Note: the PDK is modified. The flow below ran on IHP SG13G2 with a modified .lib file, in which the cells' delays, pin capacitances and power were randomly rescaled. The results are therefore not those of the original IHP SG13G2. The other PDK files (.lef, .gds, wire RC) are unchanged.

[src/rtl/gpio_pattern_gen.sv]
// gpio_pattern_gen
// Configurable GPIO/LED pattern engine. A prescaler divides clk down to a
// one-cycle pattern tick. On each tick the pattern state either steps (static,
// blink, walking-one, binary count) or takes on a newly accepted configuration.
// Changes only happen on a tick, so a visible pattern never changes part way
// through a period. A 4-bit PWM counter dims the visible vector to one of 16
// levels.
//
// Ports
//   clk          fabric clock
//   rst          asynchronous, active-high reset
//   enable       high: prescaler, PWM counter and output register run; low: freeze
//   cfg_valid    configuration offered
//   cfg_ready    configuration can be accepted (no config pending)
//   cfg_mode     0 static, 1 blink, 2 walk, 3 count
//   cfg_pattern  seed / pattern value (WIDTH bits)
//   cfg_duty     PWM level 0..15 (15 = always on, 0 = on 1 of 16 cycles)
//   tick_o       one-cycle pulse per pattern tick
//   gpio_io_o    registered GPIO drive (WIDTH bits)
module gpio_pattern_gen #(
    parameter int WIDTH    = 8,
    parameter int TICK_DIV = 30_000_000
) (
    input  logic             clk,
    input  logic             rst,
    input  logic             enable,
    input  logic             cfg_valid,
    output logic             cfg_ready,
    input  logic [1:0]       cfg_mode,
    input  logic [WIDTH-1:0] cfg_pattern,
    input  logic [3:0]       cfg_duty,
    output logic             tick_o,
    output logic [WIDTH-1:0] gpio_io_o
);

    localparam int PW = $clog2(TICK_DIV);
    localparam logic [PW-1:0] PRESC_LAST = PW'(TICK_DIV - 1);

    typedef enum logic [1:0] {
        MODE_STATIC = 2'd0,
        MODE_BLINK  = 2'd1,
        MODE_WALK   = 2'd2,
        MODE_COUNT  = 2'd3
    } mode_t;

    logic [PW-1:0]    presc;
    logic [3:0]       pwm_cnt;
    mode_t            mode_q;
    logic [WIDTH-1:0] state_q;
    logic             phase_q;
    logic [3:0]       duty_q;
    logic             pend_q;
    mode_t            pend_mode;
    logic [WIDTH-1:0] pend_pattern;
    logic [3:0]       pend_duty;

    logic             tick;
    logic             accept;
    logic             gate;
    logic [WIDTH-1:0] vis;

    // The tick edge is the edge at which the last prescaler count is sampled;
    // tick_o is its registered echo, visible during the following cycle.
    assign tick      = enable && (presc == PRESC_LAST);
    assign cfg_ready = !pend_q;
    assign accept    = cfg_valid && cfg_ready;
    assign gate      = (pwm_cnt <= duty_q);
    assign vis       = (mode_q == MODE_BLINK && !phase_q) ? '0 : state_q;

    always_ff @(posedge clk or posedge rst) begin
        if (rst) begin
            presc        <= '0;
            pwm_cnt      <= '0;
            mode_q       <= MODE_STATIC;
            state_q      <= '0;
            phase_q      <= 1'b1;
            duty_q       <= 4'hF;
            pend_q       <= 1'b0;
            pend_mode    <= MODE_STATIC;
            pend_pattern <= '0;
            pend_duty    <= '0;
            tick_o       <= 1'b0;
            gpio_io_o    <= '0;
        end else begin
            tick_o <= tick;

            if (enable) begin
                presc     <= tick ? '0 : presc + PW'(1);
                pwm_cnt   <= pwm_cnt + 4'd1;
                gpio_io_o <= vis & {WIDTH{gate}};
            end

            // cfg_ready is low whenever pend_q is set, so an accept can never
            // collide with the apply below that clears pend_q. An accept on a
            // tick edge sees pend_q=0 and therefore waits for the next tick.
            if (accept) begin
                pend_mode    <= mode_t'(cfg_mode);
                pend_pattern <= cfg_pattern;
                pend_duty    <= cfg_duty;
                pend_q       <= 1'b1;
            end

            if (tick) begin
                if (pend_q) begin
                    mode_q  <= pend_mode;
                    duty_q  <= pend_duty;
                    state_q <= pend_pattern;
                    phase_q <= 1'b1;
                    pend_q  <= 1'b0;
                end else begin
                    case (mode_q)
                        MODE_STATIC: state_q <= state_q;
                        MODE_BLINK:  phase_q <= !phase_q;
                        MODE_WALK:   state_q <= {state_q[WIDTH-2:0], state_q[WIDTH-1]};
                        MODE_COUNT:  state_q <= state_q + WIDTH'(1);
                        default:     state_q <= state_q;
                    endcase
                end
            end
        end
    end

endmodule
[config.mk]
export PLATFORM = ihp-sg13g2
export DESIGN_NAME = gpio_pattern_gen
export DESIGN_NICKNAME = d
export VERILOG_FILES = /design/src/rtl/gpio_pattern_gen.sv
export SDC_FILE = /design/constraint.sdc
export NUM_CORES = 1
export LEC_CHECK = 0
export BUFFER_PORTS_ARGS = -buffer_cell sg13g2_buf_4
export CAP_MARGIN = 20
export CORE_MARGIN = 25
export CORE_UTILIZATION = 55
export CTS_CLUSTER_SIZE = 7
export DETAILED_ROUTE_END_ITERATION = 8
export LIB_FILES = /design/modified/sg13g2_stdcell_typ_1p20V_25C.lib
export PLACE_DENSITY = 0.82
export SYNTH_ARGS = -nofsm -noshare
export SYNTH_HDL_FRONTEND = slang
export SYNTH_SLANG_ARGS = --single-unit
[constraint.sdc]
create_clock -name clk -period 3 [get_ports clk]
set_clock_uncertainty 0.05 [all_clocks]
set_input_delay 0.15 -clock clk [delete_from_list [all_inputs] [get_ports clk]]
set_output_delay 0.15 -clock clk [all_outputs]
set_load 0.005 [all_outputs]
[ihp-sg13g2_excerpts/config.mk]
# Excerpt of ihp-sg13g2/config.mk
# A value set with ?= is a default, which the design's own settings replace.
export DONT_USE_CELLS += \
sg13g2_lgcp_1 \
sg13g2_sighold \
sg13g2_slgcp_1 \
sg13g2_dfrbp_2
export CORE_MARGIN ?= 17.5
export PLACE_DENSITY ?= 0.65
export MIN_ROUTING_LAYER    ?= Metal2
export MAX_ROUTING_LAYER    ?= Metal5
[ihp-sg13g2_excerpts/tech.lef]
# Excerpt of ihp-sg13g2/lef/sg13g2_tech.lef
LAYER Metal2
  TYPE ROUTING ;
  DIRECTION VERTICAL ;
  PITCH 0.48 ;
  WIDTH 0.20 ;
END Metal2
LAYER Metal3
  TYPE ROUTING ;
  DIRECTION HORIZONTAL ;
  PITCH 0.42 ;
  WIDTH 0.20 ;
END Metal3
LAYER Metal4
  TYPE ROUTING ;
  DIRECTION VERTICAL ;
  PITCH 0.48 ;
  WIDTH 0.20 ;
END Metal4
LAYER Metal5
  TYPE ROUTING ;
  DIRECTION HORIZONTAL ;
  PITCH 0.42 ;
  WIDTH 0.20 ;
END Metal5
# Excerpt of ihp-sg13g2/lef/sg13g2_stdcell.lef
SITE CoreSite
  CLASS CORE ;
  SIZE 0.48 BY 3.78 ;
END CoreSite
[ihp-sg13g2_excerpts/setRC.tcl]
# Excerpt of ihp-sg13g2/setRC.tcl
# kohm/um and pF/um, for estimates until the routed wires are extracted.
set_layer_rc -layer Metal2 -resistance 2.53519E-03 -capacitance 1.69121E-04
set_layer_rc -layer Metal3 -resistance 1.54329E-03 -capacitance 1.82832E-04
set_layer_rc -layer Metal4 -resistance 6.31424E-04 -capacitance 1.66454E-04
set_layer_rc -layer Metal5 -resistance 6.84051E-04 -capacitance 8.57431E-05
set_wire_rc -signal -resistance 2.07259E-03 -capacitance 1.73072E-04
set_wire_rc -clock -resistance 2.48603E-03 -capacitance 1.44812E-04
[ihp-sg13g2_excerpts/modified/cells.lib]
/* modified .lib (not the original values) */
/* An excerpt, not the whole library; the values are the modified ones that the flow read. Cells:
   for some kinds of gate, the type with the most instances after synthesis of the first run. It
   also covers part of the worst setup path after layout of the first run. Some of that path's arcs
   have their delay table, with only the index points near the path's slews and loads. Where several
   tables fit an arc's edges, the slowest sets its delay; tables that set no delay on this path are
   left out. The other tables are samples, cut to their first index points. Everything else is left
   out. */
/* /design/modified/sg13g2_stdcell_typ_1p20V_25C.lib (modified) */
library (sg13g2_stdcell_typ_1p20V_25C) {
  delay_model : table_lookup;
  capacitive_load_unit (1,pf);
  leakage_power_unit : "1pW";
  time_unit : "1ns";
  voltage_unit : "1V";
  nom_voltage : 1.2;
  power_lut_template (POWER_7x7ds1) {
    variable_1 : input_transition_time;
    variable_2 : total_output_net_capacitance;
  }
  lu_table_template (TIMING_DELAY_7x7ds1) {
    variable_1 : input_net_transition;
    variable_2 : total_output_net_capacitance;
  }
  power_lut_template (passive_POWER_7x1ds1) {
    variable_1 : input_transition_time;
  }
  cell (sg13g2_a21o_1) {
    area : 12.7008;
    cell_leakage_power : 318.175;
    pin (X) {
      direction : "output";
      function : "((A1*A2)+B1)";
      timing () {
        related_pin : "A1";
        timing_sense : positive_unate;
        timing_type : combinational;
        cell_rise (TIMING_DELAY_7x7ds1) {
          index_1 ("0.0186, 0.0966");
          index_2 ("0.001, 0.0234, 0.039");
          values ( \
            "0.0524997, 0.098449, 0.127057", \
            "0.0758179, 0.121848, 0.150443" \
          );
        }
      }
    }
    pin (A1) {
      direction : "input";
      capacitance : 0.00244582;
      rise_capacitance : 0.00243898;
      fall_capacitance : 0.00245267;
    }
    pin (A2) {
      direction : "input";
      capacitance : 0.00252661;
      rise_capacitance : 0.00256625;
      fall_capacitance : 0.00248695;
    }
    pin (B1) {
      direction : "input";
      capacitance : 0.00236847;
      rise_capacitance : 0.00242636;
      fall_capacitance : 0.00231058;
    }
  }
  cell (sg13g2_and2_1) {
    area : 9.072;
    cell_leakage_power : 308.246;
    pin (X) {
      direction : "output";
      function : "(A*B)";
      timing () {
        related_pin : "A";
        timing_sense : positive_unate;
        timing_type : combinational;
        cell_rise (TIMING_DELAY_7x7ds1) {
          index_1 ("0.0186, 0.0966, 0.174");
          index_2 ("0.001, 0.0234, 0.039");
          values ( \
            "0.0716013, 0.145889, 0.193088", \
            "0.106366, 0.181705, 0.228822", \
            "0.12918, 0.205411, 0.252772" \
          );
        }
      }
    }
    pin (A) {
      direction : "input";
      capacitance : 0.00233916;
      rise_capacitance : 0.00234082;
      fall_capacitance : 0.00233748;
    }
    pin (B) {
      direction : "input";
      capacitance : 0.00233323;
      rise_capacitance : 0.00238234;
      fall_capacitance : 0.00228412;
    }
  }
  cell (sg13g2_buf_1) {
    area : 7.2576;
    cell_leakage_power : 157.753;
    pin (X) {
      direction : "output";
      function : "A";
      timing () {
        related_pin : "A";
        timing_sense : positive_unate;
        timing_type : combinational;
        cell_fall (TIMING_DELAY_7x7ds1) {
          index_1 ("0.174, 0.3294");
          index_2 ("0.0234, 0.039, 0.0648");
          values ( \
            "0.116059, 0.140951, 0.181842", \
            "0.138158, 0.162982, 0.203918" \
          );
        }
      }
    }
    pin (A) {
      direction : "input";
      capacitance : 0.00217285;
      rise_capacitance : 0.00220102;
      fall_capacitance : 0.00214469;
    }
  }
  cell (sg13g2_dfrbpq_1) {
    area : 48.9888;
    cell_leakage_power : 597.304;
    pin (Q) {
      direction : "output";
      function : "IQ";
      timing () {
        related_pin : "CLK";
        timing_sense : non_unate;
        timing_type : rising_edge;
        cell_rise (TIMING_DELAY_7x7ds1) {
          index_1 ("0.0186, 0.0966");
          index_2 ("0.0234, 0.039");
          values ( \
            "0.135149, 0.161572", \
            "0.158418, 0.184912" \
          );
        }
      }
    }
    pin (CLK) {
      direction : "input";
      capacitance : 0.00324053;
      rise_capacitance : 0.00347414;
      fall_capacitance : 0.00296797;
      internal_power () {
        rise_power (passive_POWER_7x1ds1) {
          index_1 ("0.0186, 0.0966");
          values ( \
            "0.0128143, 0.0123662" \
          );
        }
      }
    }
    pin (D) {
      direction : "input";
      capacitance : 0.00166096;
      rise_capacitance : 0.00164915;
      fall_capacitance : 0.00167277;
    }
    pin (RESET_B) {
      direction : "input";
      capacitance : 0.00595139;
      rise_capacitance : 0.00596301;
      fall_capacitance : 0.0059417;
    }
    ff (IQ,IQN) {
      clear : "RESET_B'";
      clocked_on : "CLK";
      next_state : "D";
    }
  }
  cell (sg13g2_inv_1) {
    area : 5.4432;
    cell_leakage_power : 149.948;
    pin (Y) {
      direction : "output";
      function : "!(A)";
      timing () {
        related_pin : "A";
        timing_sense : negative_unate;
        timing_type : combinational;
        cell_rise (TIMING_DELAY_7x7ds1) {
          index_1 ("0.0186, 0.0966, 0.174");
          index_2 ("0.001, 0.0234");
          values ( \
            "0.0168631, 0.0696155", \
            "0.0326634, 0.104451", \
            "0.0405566, 0.132045" \
          );
        }
      }
    }
    pin (A) {
      direction : "input";
      capacitance : 0.00332624;
      rise_capacitance : 0.00338627;
      fall_capacitance : 0.00326622;
    }
  }
  cell (sg13g2_mux2_1) {
    area : 18.144;
    cell_leakage_power : 376.899;
    pin (X) {
      direction : "output";
      function : "(!S*A0)+(S*A1)";
      timing () {
        related_pin : "A0";
        timing_sense : positive_unate;
        timing_type : combinational;
        cell_rise (TIMING_DELAY_7x7ds1) {
          index_1 ("0.0186, 0.0966, 0.174");
          index_2 ("0.001, 0.0234, 0.039");
          values ( \
            "0.0855388, 0.162, 0.210062", \
            "0.12399, 0.200812, 0.248977", \
            "0.150155, 0.227944, 0.276265" \
          );
        }
      }
      internal_power () {
        related_pin : "S";
        rise_power (POWER_7x7ds1) {
          index_1 ("0.0186, 0.0966, 0.174");
          index_2 ("0.001, 0.0234, 0.039");
          values ( \
            "0.0126167, 0.0131457, 0.013184", \
            "0.0124897, 0.012992, 0.0130731", \
            "0.0124464, 0.0128502, 0.0129358" \
          );
        }
      }
    }
    pin (A0) {
      direction : "input";
      capacitance : 0.00264152;
      rise_capacitance : 0.00268186;
      fall_capacitance : 0.00260118;
    }
    pin (A1) {
      direction : "input";
      capacitance : 0.00274038;
      rise_capacitance : 0.00278056;
      fall_capacitance : 0.0027002;
    }
    pin (S) {
      direction : "input";
      capacitance : 0.00479779;
      rise_capacitance : 0.00484176;
      fall_capacitance : 0.00475383;
    }
  }
  cell (sg13g2_nand2_1) {
    area : 7.2576;
    cell_leakage_power : 141.367;
    pin (Y) {
      direction : "output";
      function : "!(A*B)";
      timing () {
        related_pin : "B";
        timing_sense : negative_unate;
        timing_type : combinational;
        cell_rise (TIMING_DELAY_7x7ds1) {
          index_1 ("0.0186, 0.0966");
          index_2 ("0.001, 0.0234, 0.039");
          values ( \
            "0.0296566, 0.101065, 0.14956", \
            "0.058505, 0.14949, 0.199375" \
          );
        }
      }
    }
    pin (A) {
      direction : "input";
      capacitance : 0.00346312;
      rise_capacitance : 0.00351317;
      fall_capacitance : 0.00341306;
    }
    pin (B) {
      direction : "input";
      capacitance : 0.00357374;
      rise_capacitance : 0.00371524;
      fall_capacitance : 0.00343224;
    }
  }
  cell (sg13g2_nand3_1) {
    area : 9.072;
    pin (Y) {
      direction : "output";
      function : "!(A*B*C)";
      timing () {
        related_pin : "B";
        timing_sense : negative_unate;
        timing_type : combinational;
        cell_fall (TIMING_DELAY_7x7ds1) {
          index_1 ("0.3294, 0.6408");
          index_2 ("0.001, 0.0234");
          values ( \
            "0.133887, 0.34555", \
            "0.169745, 0.443172" \
          );
        }
      }
    }
    pin (A) {
      direction : "input";
      capacitance : 0.00345572;
      rise_capacitance : 0.00349889;
      fall_capacitance : 0.00341256;
    }
    pin (B) {
      direction : "input";
      capacitance : 0.00361139;
      rise_capacitance : 0.00373789;
      fall_capacitance : 0.00348488;
    }
    pin (C) {
      direction : "input";
      capacitance : 0.003575;
      rise_capacitance : 0.0037203;
      fall_capacitance : 0.00342971;
    }
  }
  cell (sg13g2_nand4_1) {
    area : 10.8864;
    pin (Y) {
      direction : "output";
      function : "!(A*B*C*D)";
      timing () {
        related_pin : "B";
        timing_sense : negative_unate;
        timing_type : combinational;
        cell_fall (TIMING_DELAY_7x7ds1) {
          index_1 ("0.0186, 0.0966");
          index_2 ("0.0234, 0.039");
          values ( \
            "0.279102, 0.416116", \
            "0.314972, 0.452658" \
          );
        }
      }
    }
    pin (A) {
      direction : "input";
      capacitance : 0.00344524;
      rise_capacitance : 0.00348296;
      fall_capacitance : 0.0034075;
    }
    pin (B) {
      direction : "input";
      capacitance : 0.00361241;
      rise_capacitance : 0.00372838;
      fall_capacitance : 0.00349643;
    }
    pin (C) {
      direction : "input";
      capacitance : 0.00363488;
      rise_capacitance : 0.0037661;
      fall_capacitance : 0.00350366;
    }
    pin (D) {
      direction : "input";
      capacitance : 0.00359921;
      rise_capacitance : 0.00374552;
      fall_capacitance : 0.0034529;
    }
  }
  cell (sg13g2_nor2_1) {
    area : 7.2576;
    cell_leakage_power : 106.142;
    pin (Y) {
      direction : "output";
      function : "!(A+B)";
    }
    pin (A) {
      direction : "input";
      capacitance : 0.0040137;
      rise_capacitance : 0.00397608;
      fall_capacitance : 0.00405132;
    }
    pin (B) {
      direction : "input";
      capacitance : 0.00385316;
      rise_capacitance : 0.00395046;
      fall_capacitance : 0.00375585;
    }
  }
  cell (sg13g2_nor3_2) {
    area : 16.3296;
    pin (Y) {
      direction : "output";
      function : "!(A+B+C)";
      timing () {
        related_pin : "A";
        timing_sense : negative_unate;
        timing_type : combinational;
        cell_rise (TIMING_DELAY_7x7ds1) {
          index_1 ("0.3294, 0.6408");
          index_2 ("0.001, 0.0468");
          values ( \
            "0.147813, 0.417223", \
            "0.171494, 0.492398" \
          );
        }
      }
    }
    pin (A) {
      direction : "input";
      capacitance : 0.00760279;
      rise_capacitance : 0.00751596;
      fall_capacitance : 0.00768962;
    }
    pin (B) {
      direction : "input";
      capacitance : 0.00759238;
      rise_capacitance : 0.0075902;
      fall_capacitance : 0.00759454;
    }
    pin (C) {
      direction : "input";
      capacitance : 0.00735484;
      rise_capacitance : 0.00758096;
      fall_capacitance : 0.00712871;
    }
  }
  cell (sg13g2_o21ai_1) {
    area : 9.072;
    cell_leakage_power : 168.431;
    pin (Y) {
      direction : "output";
      function : "!((A1+A2)*B1)";
      timing () {
        related_pin : "B1";
        timing_sense : negative_unate;
        timing_type : combinational;
        when : "(!A1 * A2)";
        cell_fall (TIMING_DELAY_7x7ds1) {
          index_1 ("0.0186, 0.0966, 0.174");
          index_2 ("0.001, 0.0234");
          values ( \
            "0.0296165, 0.121658", \
            "0.0497791, 0.159958", \
            "0.0604858, 0.192698" \
          );
        }
      }
    }
    pin (A1) {
      direction : "input";
      capacitance : 0.0030344;
      rise_capacitance : 0.00311776;
      fall_capacitance : 0.00295103;
    }
    pin (A2) {
      direction : "input";
      capacitance : 0.00300654;
      rise_capacitance : 0.00317479;
      fall_capacitance : 0.00283829;
    }
    pin (B1) {
      direction : "input";
      capacitance : 0.00288867;
      rise_capacitance : 0.00296966;
      fall_capacitance : 0.00280768;
    }
  }
  cell (sg13g2_or4_1) {
    area : 14.5152;
    cell_leakage_power : 217.191;
    pin (X) {
      direction : "output";
      function : "(A+B+C+D)";
      timing () {
        related_pin : "A";
        timing_sense : positive_unate;
        timing_type : combinational;
        cell_rise (TIMING_DELAY_7x7ds1) {
          index_1 ("0.0186, 0.0966");
          index_2 ("0.001, 0.0234");
          values ( \
            "0.0466095, 0.0946618", \
            "0.0763347, 0.124281" \
          );
        }
      }
    }
    pin (A) {
      direction : "input";
      capacitance : 0.00269136;
      rise_capacitance : 0.00270506;
      fall_capacitance : 0.00267767;
    }
    pin (B) {
      direction : "input";
      capacitance : 0.00259704;
      rise_capacitance : 0.00263354;
      fall_capacitance : 0.00256054;
    }
    pin (C) {
      direction : "input";
      capacitance : 0.00256297;
      rise_capacitance : 0.00261598;
      fall_capacitance : 0.00250996;
    }
    pin (D) {
      direction : "input";
      capacitance : 0.00247758;
      rise_capacitance : 0.00258603;
      fall_capacitance : 0.00236913;
    }
  }
  cell (sg13g2_xnor2_1) {
    area : 14.5152;
    cell_leakage_power : 241.511;
    pin (Y) {
      direction : "output";
      function : "!(A^B)";
      timing () {
        related_pin : "A";
        timing_sense : non_unate;
        timing_type : combinational;
        cell_rise (TIMING_DELAY_7x7ds1) {
          index_1 ("0.0186, 0.0966");
          index_2 ("0.001, 0.0234");
          values ( \
            "0.041341, 0.141675", \
            "0.0622727, 0.166123" \
          );
        }
      }
      internal_power () {
        related_pin : "B";
        rise_power (POWER_7x7ds1) {
          index_1 ("0.0186, 0.0966, 0.174");
          index_2 ("0.001, 0.0234");
          values ( \
            "0.0125684, 0.0125161", \
            "0.0120356, 0.0122847", \
            "0.0120444, 0.0123067" \
          );
        }
      }
    }
    pin (A) {
      direction : "input";
      capacitance : 0.00702724;
      rise_capacitance : 0.00706873;
      fall_capacitance : 0.00698575;
    }
    pin (B) {
      direction : "input";
      capacitance : 0.00636039;
      rise_capacitance : 0.00638701;
      fall_capacitance : 0.00633376;
    }
  }
}
Results with the modified .lib:
Use of the excerpt's cells after synthesis of the first run.
Cells by type: dfrbpq_1 (count 68, total area 3331.2 um^2); nand2_1 (count 26, total area 188.7 um^2); o21ai_1 (count 21, total area 190.5 um^2); mux2_1 (count 18, total area 326.6 um^2); xnor2_1 (count 18, total area 261.3 um^2); inv_1 (count 18, total area 98.0 um^2); nand3_1 (count 17, total area 154.2 um^2); nor2_1 (count 16, total area 116.1 um^2); nand4_1 (count 13, total area 141.5 um^2); buf_1 (count 12, total area 87.1 um^2); a21o_1 (count 10, total area 127.0 um^2); and2_1 (count 7, total area 63.5 um^2); or4_1 (count 5, total area 72.6 um^2); nor3_2 (count 1, total area 16.3 um^2); types not in the excerpt (17) (count 71, total area 814.4 um^2); total (count 321, total area 5989.0 um^2).

Worst setup path after layout of the first run, arc by arc. With extracted wires. A load is pins plus wire; the timer also models wire resistance, so a delay can differ from the table's value at that load.

Path kind: register -> register. Clock arrival at the launching flip-flop: 0.2224 ns.

Arc by arc: dfrbpq_1 (arc CLK->Q, edge in and out rise->rise, input wire delay 0.0000 ns, input transition 0.0210 ns, fanout 5, load capacitance 0.0269 pF, arc delay 0.1416 ns); nand4_1 (arc B->Y, edge in and out rise->fall, input wire delay 0.0004 ns, input transition 0.0702 ns, fanout 5, load capacitance 0.0290 pF, arc delay 0.3519 ns); nor3_2 (arc A->Y, edge in and out fall->rise, input wire delay 0.0001 ns, input transition 0.3807 ns, fanout 8, load capacitance 0.0406 pF, arc delay 0.3915 ns); nand3_1 (arc B->Y, edge in and out rise->fall, input wire delay 0.0010 ns, input transition 0.3666 ns, fanout 3, load capacitance 0.0174 pF, arc delay 0.2980 ns); buf_1 (arc A->X, edge in and out fall->fall, input wire delay 0.0003 ns, input transition 0.2316 ns, fanout 8, load capacitance 0.0305 pF, arc delay 0.1354 ns); nand2_1 (arc B->Y, edge in and out fall->rise, input wire delay 0.0001 ns, input transition 0.0724 ns, fanout 1, load capacitance 0.0037 pF, arc delay 0.0597 ns); o21ai_1 (arc B1->Y, edge in and out rise->fall, input wire delay 0.0000 ns, input transition 0.0430 ns, fanout 1, load capacitance 0.0048 pF, arc delay 0.0523 ns).

Data arrival time: 1.6548 ns. Required time: 3.1008 ns. Slack: 1.4461 ns.

Results with the modified .lib:
==> qor_table.md, run 1 <==
| Group | Quantity | Reported |
| --- | --- | --- |
| status | Result of the run | finished with violations |
| status | Failing checks | fanout limit |
| synthesis | Flip-flop and latch count after synthesis | 68 |
| clock tree | Worst skew pair latency | 230 ps |
| grt | Largest net degree at the start of global routing | 17 |
| synthesis | Most area-consuming cells after synthesis | dfrbpq_1 (56%), mux2_1 (5.5%), xnor2_1 (4.4%) |
| cells and area | Fill cells | 520 |
| floorplan | I/O pin cnt | 28 |
| synthesis | Number of nets produced by synthesis | 339 |
| synthesis | Sequential element share of the synthesized area | 55.6% |
| critical path | Critical path launch point type | flip-flop |
| clock tree | Largest buffer count on any clock path | 2 |
| clock tree | Root Buffer | buf_4 |
| synthesis | Synthesized area divided by synthesized cell count | 18.7 sq um |
| sta | RSZ-0062 raised after global routing | false |
| floorplan | Total number of tap cells | 0 |
| routing | Remaining routing DRC violations | 0 |
| sta | Summed negative setup slack over all endpoints | 0 ps |
| synthesis | Share of the synthesized area in the top cell type | 55.6% |
| routing | Average vias per placed instance | 6.25 |
| hold path | Type of the most critical hold path | in2reg |
| power and ir drop | Pleak | 384 nW |
| sta | Hold Slack | 40.6 ps |
| synthesis | Instance count of the mapped netlist | 321 |
| routing | Starting DRC count in detailed routing | 148 |
| sta | Number of hold-slack violations in the final timing report | 0 |
| placed design | Weighted congestion at the end of routability-driven global placement | 0.496 |
| cells and area | Synthesis-to-layout area growth | 15.2% |
| placed design | Count of input and output buffers | 27 |
| grt | Vias in the first global route | 2466 |
| synthesis | Cell variety after synth | 31 |
| placed design | Detailed Place HPWL | 7450 microns |
| sta | Relative slew slack | 81.7% |
| floorplan | Overall die width | 154 microns |
| cells and area | Highest-count cells in the layout ignoring fill and taps | dfrbpq_1 (68), inv_1 (30), buf_4 (28) |
| routing | Remaining antenna violation count | 0 |
| floorplan | Floorplan Core Area | 10600 sq um |
| critical path | Data required time of the worst path | 3100 ps |
| critical path | Worst path arrival time | 1650 ps |
| critical path | FF-to-FF Start | presc[0] |
| grt | Total congestion overflow | 0 |
| run | Max Cap Viol | 0 |
| clock tree | Number of resized instances in the post-cts repair step | 0 |
| floorplan | Die footprint | 23800 sq um |
| grt | Total routing resource utilization after global routing | 5.85% |
| synthesis | Combined area of all synthesized cells | 5990 sq um |
| cells and area | Most common library cell in the layout ignoring fill and taps | dfrbpq_1 |
| hold path | Worst min-delay path startpoint | cfg_mode[1] |
| cells and area | N_diodes | 0 |
| sta | Max-fanout violation count | 1 |
| clock tree | Count of H-tree levels built during CTS | 4 |
| routing | Wirelength, routed | 9660 microns |
| power and ir drop | Worst ir drop on vdd | 3420 uV |
| floorplan | Row cnt | 27 |
| sta | Slew Viols, Final | 0 |
| grt | Global-route wire length before repair | 15600 microns |
| synthesis | Post-synthesis cell type with the largest combined area | dfrbpq_1 |
| sta | Share of the cycle needed by the critical path after routing | 51.8% |
| cells and area | Share of post-route cells with drive strength above 1 | 12.7% |
| critical path | Worst Setup SP | presc[0] |
| critical path | Critical path fanouts, max | 8 |
| synthesis | Count of synthesis-stage warnings from yosys | 1 |
| grt | Number of antenna violations at the first check in global routing | 0 |
| sta | Minimum clock period after layout | 1550 ps |
| clock tree | Num CTS Buffers | 17 |
| power and ir drop | Pwr/cell area | 361 nW/um^2 |
| critical path | Critical Path Sink Type | flip-flop |
| clock tree | TritonCTS Sinks | 68 |
| clock tree | CTS tree | built |
| floorplan | Die Y | 154 microns |
| routing | Overall via count from detail_route | 2406 |
| cells and area | Layout Nets | 393 |
| cells and area | Final core utilization | 65.2% |
| sta | Setup violators final | 0 |
| sta | Least-Margin Pin Slew | 459 ps |
| clock tree | Clock input transition at the sequential cells of the worst setup and hold paths | 20 ps |
| routing | Detailed-routing iteration count for the pre-antenna-repair pass | 4 |
| routing | Routed len/inst | 25.1 microns |
| critical path | Critical setup path kind | reg2reg |
| sta | Maximum achievable frequency | 644 MHz |
| floorplan | Initial cell density of the core | 56.6% |
## final cells by class
cell class | instances | area (sq um) | area share (%)
clock buffer | 17 | 392 | 5.68
clock inverter | 12 | 65.3 | 0.947
inverter | 18 | 98.0 | 1.42
multi-input combinational | 219 | 2410 | 34.9
sequential | 68 | 3330 | 48.3
timing repair buffer | 51 | 602 | 8.73
## cell usage after synthesis (all sizes together)
master  instances
nand3          17
nor2           19
nor3            7
o21ai          21
or4             5
nor4            5
nand2          26
nor2b          10
a221oi          4
a22oi           8
and2            7
and4            3
nand2b          5
xor2            9
xnor2          18
a21oi           6
and3            3
a21o           10
nand3b          2
nand4          13
inv            18
mux2           18
or2             3
buf            16
dfrbpq         68
## stage by stage
stage               area (sq um)  instances  power (W)  worst slack (ps)
floorplan                   5990        321    0.00172              1620
CTS                         6850        382    0.00250              1440
detailed placement          6380        352    0.00177              1260
finish                      6900        385    0.00249              1450
global route                6900        385    0.00257              1220
global placement            6380        352    0.00176              1310
## power breakdown
group | total [W] | switching, W | internal [W]
Combinational | 0.000166 | 0.0000571 | 0.000109
Clock | 0.000723 | 0.000268 | 0.000455
Sequential | 0.00160 | 0.0000630 | 0.00154
Total | 0.00249 | 0.000388 | 0.00210
## repair_timing
| item | in CTS | in global routing |
|---|---|---|
| setup buffers | 0 | 0 |
| hold buffers | 1 | 3 |
| endpoints found under the setup margin | 0 | 0 |
| endpoints found under the hold margin | 1 | 3 |
## metal layers
metal,track usage (%),wire [microns],vias to the layer above
Metal5,0,0,-
Metal4,0,371,0
Metal1,-,-,1290
Metal3,9.00,4100,51
Metal2,15.1,5190,1065
## path summary, 6_finish.rpt
check	end	slack (ps)	cells past startpoint
min in group asynchronous	mode_q[1]	110	2
max	duty_q[1]	1450	6
max in group asynchronous	presc[15]	2300	5
min	pend_mode[1]	40	2
min reg2reg	pwm_cnt[2]	130	1
max reg2reg	duty_q[1]	1450	6
## critical path: stages, from the launching register on
cell	delay (ps)
dfrbpq_1	140
nand4_1	350
nor3_2	390
nand3_1	300
buf_1	140
nand2_1	60
o21ai_1	50
## registers in the layout (all words and copies together), names as in the netlist
name / count
tick_o: 1
state_q: 8
mode_q: 2
pend_duty: 4
pend_q: 1
phase_q: 1
presc: 25
pwm_cnt: 4
pend_mode: 2
duty_q: 4
pend_pattern: 8
gpio_io_o: 8
## cells by family after synthesis
| family | Yosys count | synth area share, % |
|---|---|---|
| buf+inv | 34 | 4.12 |
| flops | 68 | 55.6 |
| mux | 18 | 5.45 |
| simple gates | 125 | 19.6 |
| compound gates | 49 | 8.63 |
| xor+xnor | 27 | 6.54 |
No activity file was read; power rests on OpenSTA's default activity.
==> run 2, diff against run 1 <==
--- a/config.mk
+++ b/config.mk
@@ -5,6 +5,7 @@
 export SDC_FILE = /design/constraint.sdc
 export NUM_CORES = 1
 export LEC_CHECK = 0
+export ABC_AREA = 1
 export BUFFER_PORTS_ARGS = -buffer_cell sg13g2_buf_4
 export CAP_MARGIN = 20
 export CORE_MARGIN = 25
@@ -12,7 +13,7 @@
 export CTS_CLUSTER_SIZE = 7
 export DETAILED_ROUTE_END_ITERATION = 8
 export LIB_FILES = /design/modified/sg13g2_stdcell_typ_1p20V_25C.lib
-export PLACE_DENSITY = 0.82
+export PLACE_DENSITY = 0.81
 export SYNTH_ARGS = -nofsm -noshare
 export SYNTH_HDL_FRONTEND = slang
 export SYNTH_SLANG_ARGS = --single-unit
==> constraint.sdc (replaced) <==
create_clock -name clk -period 1.6 [get_ports clk]
set_clock_uncertainty 0.05 [all_clocks]
set_input_delay 0.08 -clock clk [delete_from_list [all_inputs] [get_ports clk]]
set_output_delay 0.08 -clock clk [all_outputs]
set_load 0.005 [all_outputs]
Results with the modified .lib:
==> run 2 against run 1 <==
  * The run still ends with fanout limit unresolved
  * Flip-flop and latch count did not move
  * Global-route usage rose by 0.60 points
  * Design area grew 8.5%
  * Power increased by 100%
  * Clock-buffer cell count unchanged
  * Sequential share of layout area is 3.8 points lower
  * Setup slack got worse by 1000 ps
==> qor_table.md, run 2 <==
| Group | Quantity | Reported |
| --- | --- | --- |
| run | Max Cap Viol | 0 |
| power and ir drop | Sequential fraction of design power | 62.6% |
| synthesis | Most used flip-flop cell after synthesis | dfrbpq_1 |
| synthesis | Number of nets produced by synthesis | 421 |
| power and ir drop | Share of total power consumed by net switching | 16.7% |
| sta | Minimum clock period after layout | 1150 ps |
| sta | RSZ-0062 raised after global routing | false |
| synthesis | Sequential element share of the synthesized area | 52.2% |
| critical path | Critical path fanouts, max | 5 |
| power and ir drop | Clock share of power | 26.5% |
| clock tree | Largest buffer count on any clock path | 2 |
| clock tree | Root Buffer | buf_4 |
| clock tree | Clock input transition at the sequential cells of the worst setup and hold paths | 20 ps |
| routing | Remaining routing DRC violations | 0 |
| floorplan | Die footprint | 24900 sq um |
| floorplan | Die Y | 158 microns |
| sta | Relative slew slack | 81.5% |
| clock tree | Worst skew pair latency | 220 ps |
| power and ir drop | Worst ir drop on vdd | 6600 uV |
| floorplan | Row cnt | 28 |
| grt | Total congestion overflow | 0 |
| floorplan | Total number of tap cells | 0 |
| power and ir drop | Pint | 0.00424 W |
| synthesis | Share of the synthesized area in the top cell type | 52.2% |
| routing | Average vias per placed instance | 5.86 |
| power and ir drop | Pleak | 412 nW |
| grt | Global-route Metal2 utilization | 16.9% |
| critical path | Worst path arrival time | 1250 ps |
| power and ir drop | Pwr/cell area | 679 nW/um^2 |
| synthesis | Combined area of all synthesized cells | 6380 sq um |
| synthesis | Most area-consuming cells after synthesis | dfrbpq_1 (52%), a21oi_1 (8.0%), inv_1 (6.7%) |
| critical path | Critical setup path kind | reg2reg |
| cells and area | Total area of multi-input combinational cells | 2450 sq um |
| sta | Max-fanout violation count | 1 |
| placed design | Detailed Place HPWL | 8040 microns |
| grt | Largest net degree at the start of global routing | 17 |
| clock tree | TritonCTS Sinks | 68 |
| routing | Routed wl Metal3 | 4610 microns |
| synthesis | Cell variety after synth | 35 |
| clock tree | Count of H-tree levels built during CTS | 4 |
| power and ir drop | Net switching power figure | 0.000848 W |
| cells and area | Highest-count cells in the layout ignoring fill and taps | inv_1 (90), dfrbpq_1 (68), a21oi_1 (56) |
| cells and area | Share of post-route cells with drive strength above 1 | 12.8% |
| routing | Sum of Metal4 wire segment lengths after detailed routing | 380 microns |
| routing | Metal2 wire length | 5870 microns |
| hold path | Type of the most critical hold path | in2async |
| sta | Maximum achievable frequency | 868 MHz |
| grt | Highest-utilization routing layer at the global route stage | Metal2 |
| cells and area | Synthesis-to-layout area growth | 17.4% |
| routing | Starting DRC count in detailed routing | 171 |
| floorplan | Floorplan Core Area | 11300 sq um |
| routing | Detailed-routing iteration count for the pre-antenna-repair pass | 4 |
| grt | Number of antenna violations at the first check in global routing | 0 |
| routing | Wirelength, routed | 10900 microns |
| status | Failing checks | fanout limit |
| floorplan | Initial cell density of the core | 56.3% |
| critical path | Critical Path Sink Type | flip-flop |
| grt | Total routing resource utilization after global routing | 6.45% |
| placed design | Count of input and output buffers | 27 |
| cells and area | Most flops, register | presc |
| synthesis | Most repeated cell in the gate-level netlist after synthesis | inv_1 |
| grt | Global-route wire length before repair | 18100 microns |
| sta | Slew Viols, Final | 0 |
| cells and area | FF+latch area | 3330 sq um |
| sta | Share of the cycle needed by the critical path after routing | 72.0% |
| floorplan | I/O pin cnt | 28 |
| synthesis | Most used standard cells in the synthesized netlist | inv_1 (78), dfrbpq_1 (68), a21oi_1 (56) |
| sta | Least-Margin Pin Slew | 464 ps |
| status | Result of the run | finished with violations |
| synthesis | Synthesized area divided by synthesized cell count | 15.8 sq um |
| synthesis | Instance count of the mapped netlist | 403 |
| cells and area | N_diodes | 0 |
| grt | Global routing Metal4 resource utilization | 0% |
| grt | Global Route Metal3 Usage | 9.72% |
| power and ir drop | Proportion of power drawn by combinational gates | 10.9% |
| clock tree | CTS tree | built |
| cells and area | Most common library cell in the layout ignoring fill and taps | inv_1 |
| critical path | Data required time of the worst path | 1700 ps |
| clock tree | Num CTS Buffers | 17 |
| routing | Overall via count from detail_route | 2829 |
| cells and area | Fill cells | 541 |
| placed design | Area after detailed placement | 6770 sq um |
| grt | Vias in the first global route | 2928 |
| sta | Setup violators final | 0 |
| cells and area | Final design area excluding fillers | 7490 sq um |
| floorplan | Overall die width | 158 microns |
| routing | Routed len/inst | 22.5 microns |
| synthesis | Count of synthesis-stage warnings from yosys | 1 |
| cells and area | Layout Nets | 491 |
| placed design | Weighted congestion at the end of routability-driven global placement | 0.493 |
| synthesis | Post-synthesis cell type with the largest combined area | dfrbpq_1 |
| sta | Number of hold-slack violations in the final timing report | 0 |
| routing | Remaining antenna violation count | 0 |
| sta | Summed negative setup slack over all endpoints | 0 ps |
| critical path | Critical path launch point type | flip-flop |
| cells and area | Flip-flop count of the largest register after layout | 25 |
| synthesis | Flip-flop and latch count after synthesis | 68 |
## run 2: cell types whose count changed in the layout (fill, tap and decap cells not counted), moves of 5 or more
cell and change:
inv_1 +60, a21oi_1 +50, nor2_1 +24, o21ai_1 -17, dlygate4sd3_1 +12, a21o_1 -7, and2_1 -7, a22oi_1 +6
nand4_1 -6, mux2_1 -5, nand3_1 -5
## run 2: critical path, stage by stage (launching register included)
cell      delay [ps]
dfrbpq_1         140
nand3_1          180
or2_2            130
nor2_2           140
nand2_2          120
nor2b_2          120
nand2_1           80
a21oi_1           70
a21oi_1           30
## run 2: metal layers
metal / up-vias / share of wire, %
Metal2: 1247 / 54
Metal3: 68 / 42
Metal5: - / 0
Metal1: 1514 / -
Metal4: 0 / 3.5
## run 2: layout make-up
cell class	instances	area share, %
sequential	68	44.5
multi-input combinational	241	32.7
timing repair buffer	64	10.8
inverter	81	5.96
clock buffer	17	5.23
clock inverter	12	0.872
## run 2: power groups by stage
stage | registers [W] | clock network, W | logic [W]
6_report | 0.00318 | 0.00135 | 0.000556
5_1_grt | 0.00321 | 0.00145 | 0.000609
4_1_cts | 0.00318 | 0.00137 | 0.000560
3_5_place_dp | 0.00320 | 0 | 0.000529
3_3_place_gp | 0.00319 | 0 | 0.000513
2_1_floorplan | 0.00316 | 0 | 0.000376
## run 2: per-stage QoR
| step | utilization [%] | setup WS, ps | hold slack (ps) | cells | total power [W] |
|---|---|---|---|---|---|
| 2_1_floorplan | - | 287 | 110 | 403 | 0.00353 |
| 3_3_place_gp | 59.8 | 495 | 120 | 438 | 0.00370 |
| 3_5_place_dp | 59.8 | 442 | 132 | 438 | 0.00373 |
| 4_1_cts | 66.1 | 434 | 63.2 | 483 | 0.00512 |
| 5_1_grt | 66.1 | 259 | 63.5 | 483 | 0.00527 |
| 6_report | 66.1 | 448 | 58.2 | 483 | 0.00508 |
## run 2: final timing paths
check,from,slack [ps],endpoint,cells past startpoint
setup / recovery,presc[10],450,presc[23],8
hold / removal,rst,60,pwm_cnt[2],2
setup reg to reg,presc[10],450,presc[23],8
hold reg to reg,presc[3],130,presc[3],2
max in group asynchronous,rst,980,pend_pattern[2],5
min in group clk,presc[3],130,presc[3],2
## run 2: what timing repair did
item,4_1_cts,5_1_grt
setup buffers,0,0
endpoints found under the hold margin,17,0
hold buffers,16,0
gates resized for setup,0,0
## run 2: logic make-up (layout without fill, tap and decap cells)
logic type,count (synthesis),in the layout,synth area share [%]
compound gates,79,79,12.0
mux,13,13,3.70
flops,68,68,52.2
simple gates,130,130,18.4
buf+inv,94,174,9.39
xor+xnor,19,19,4.32
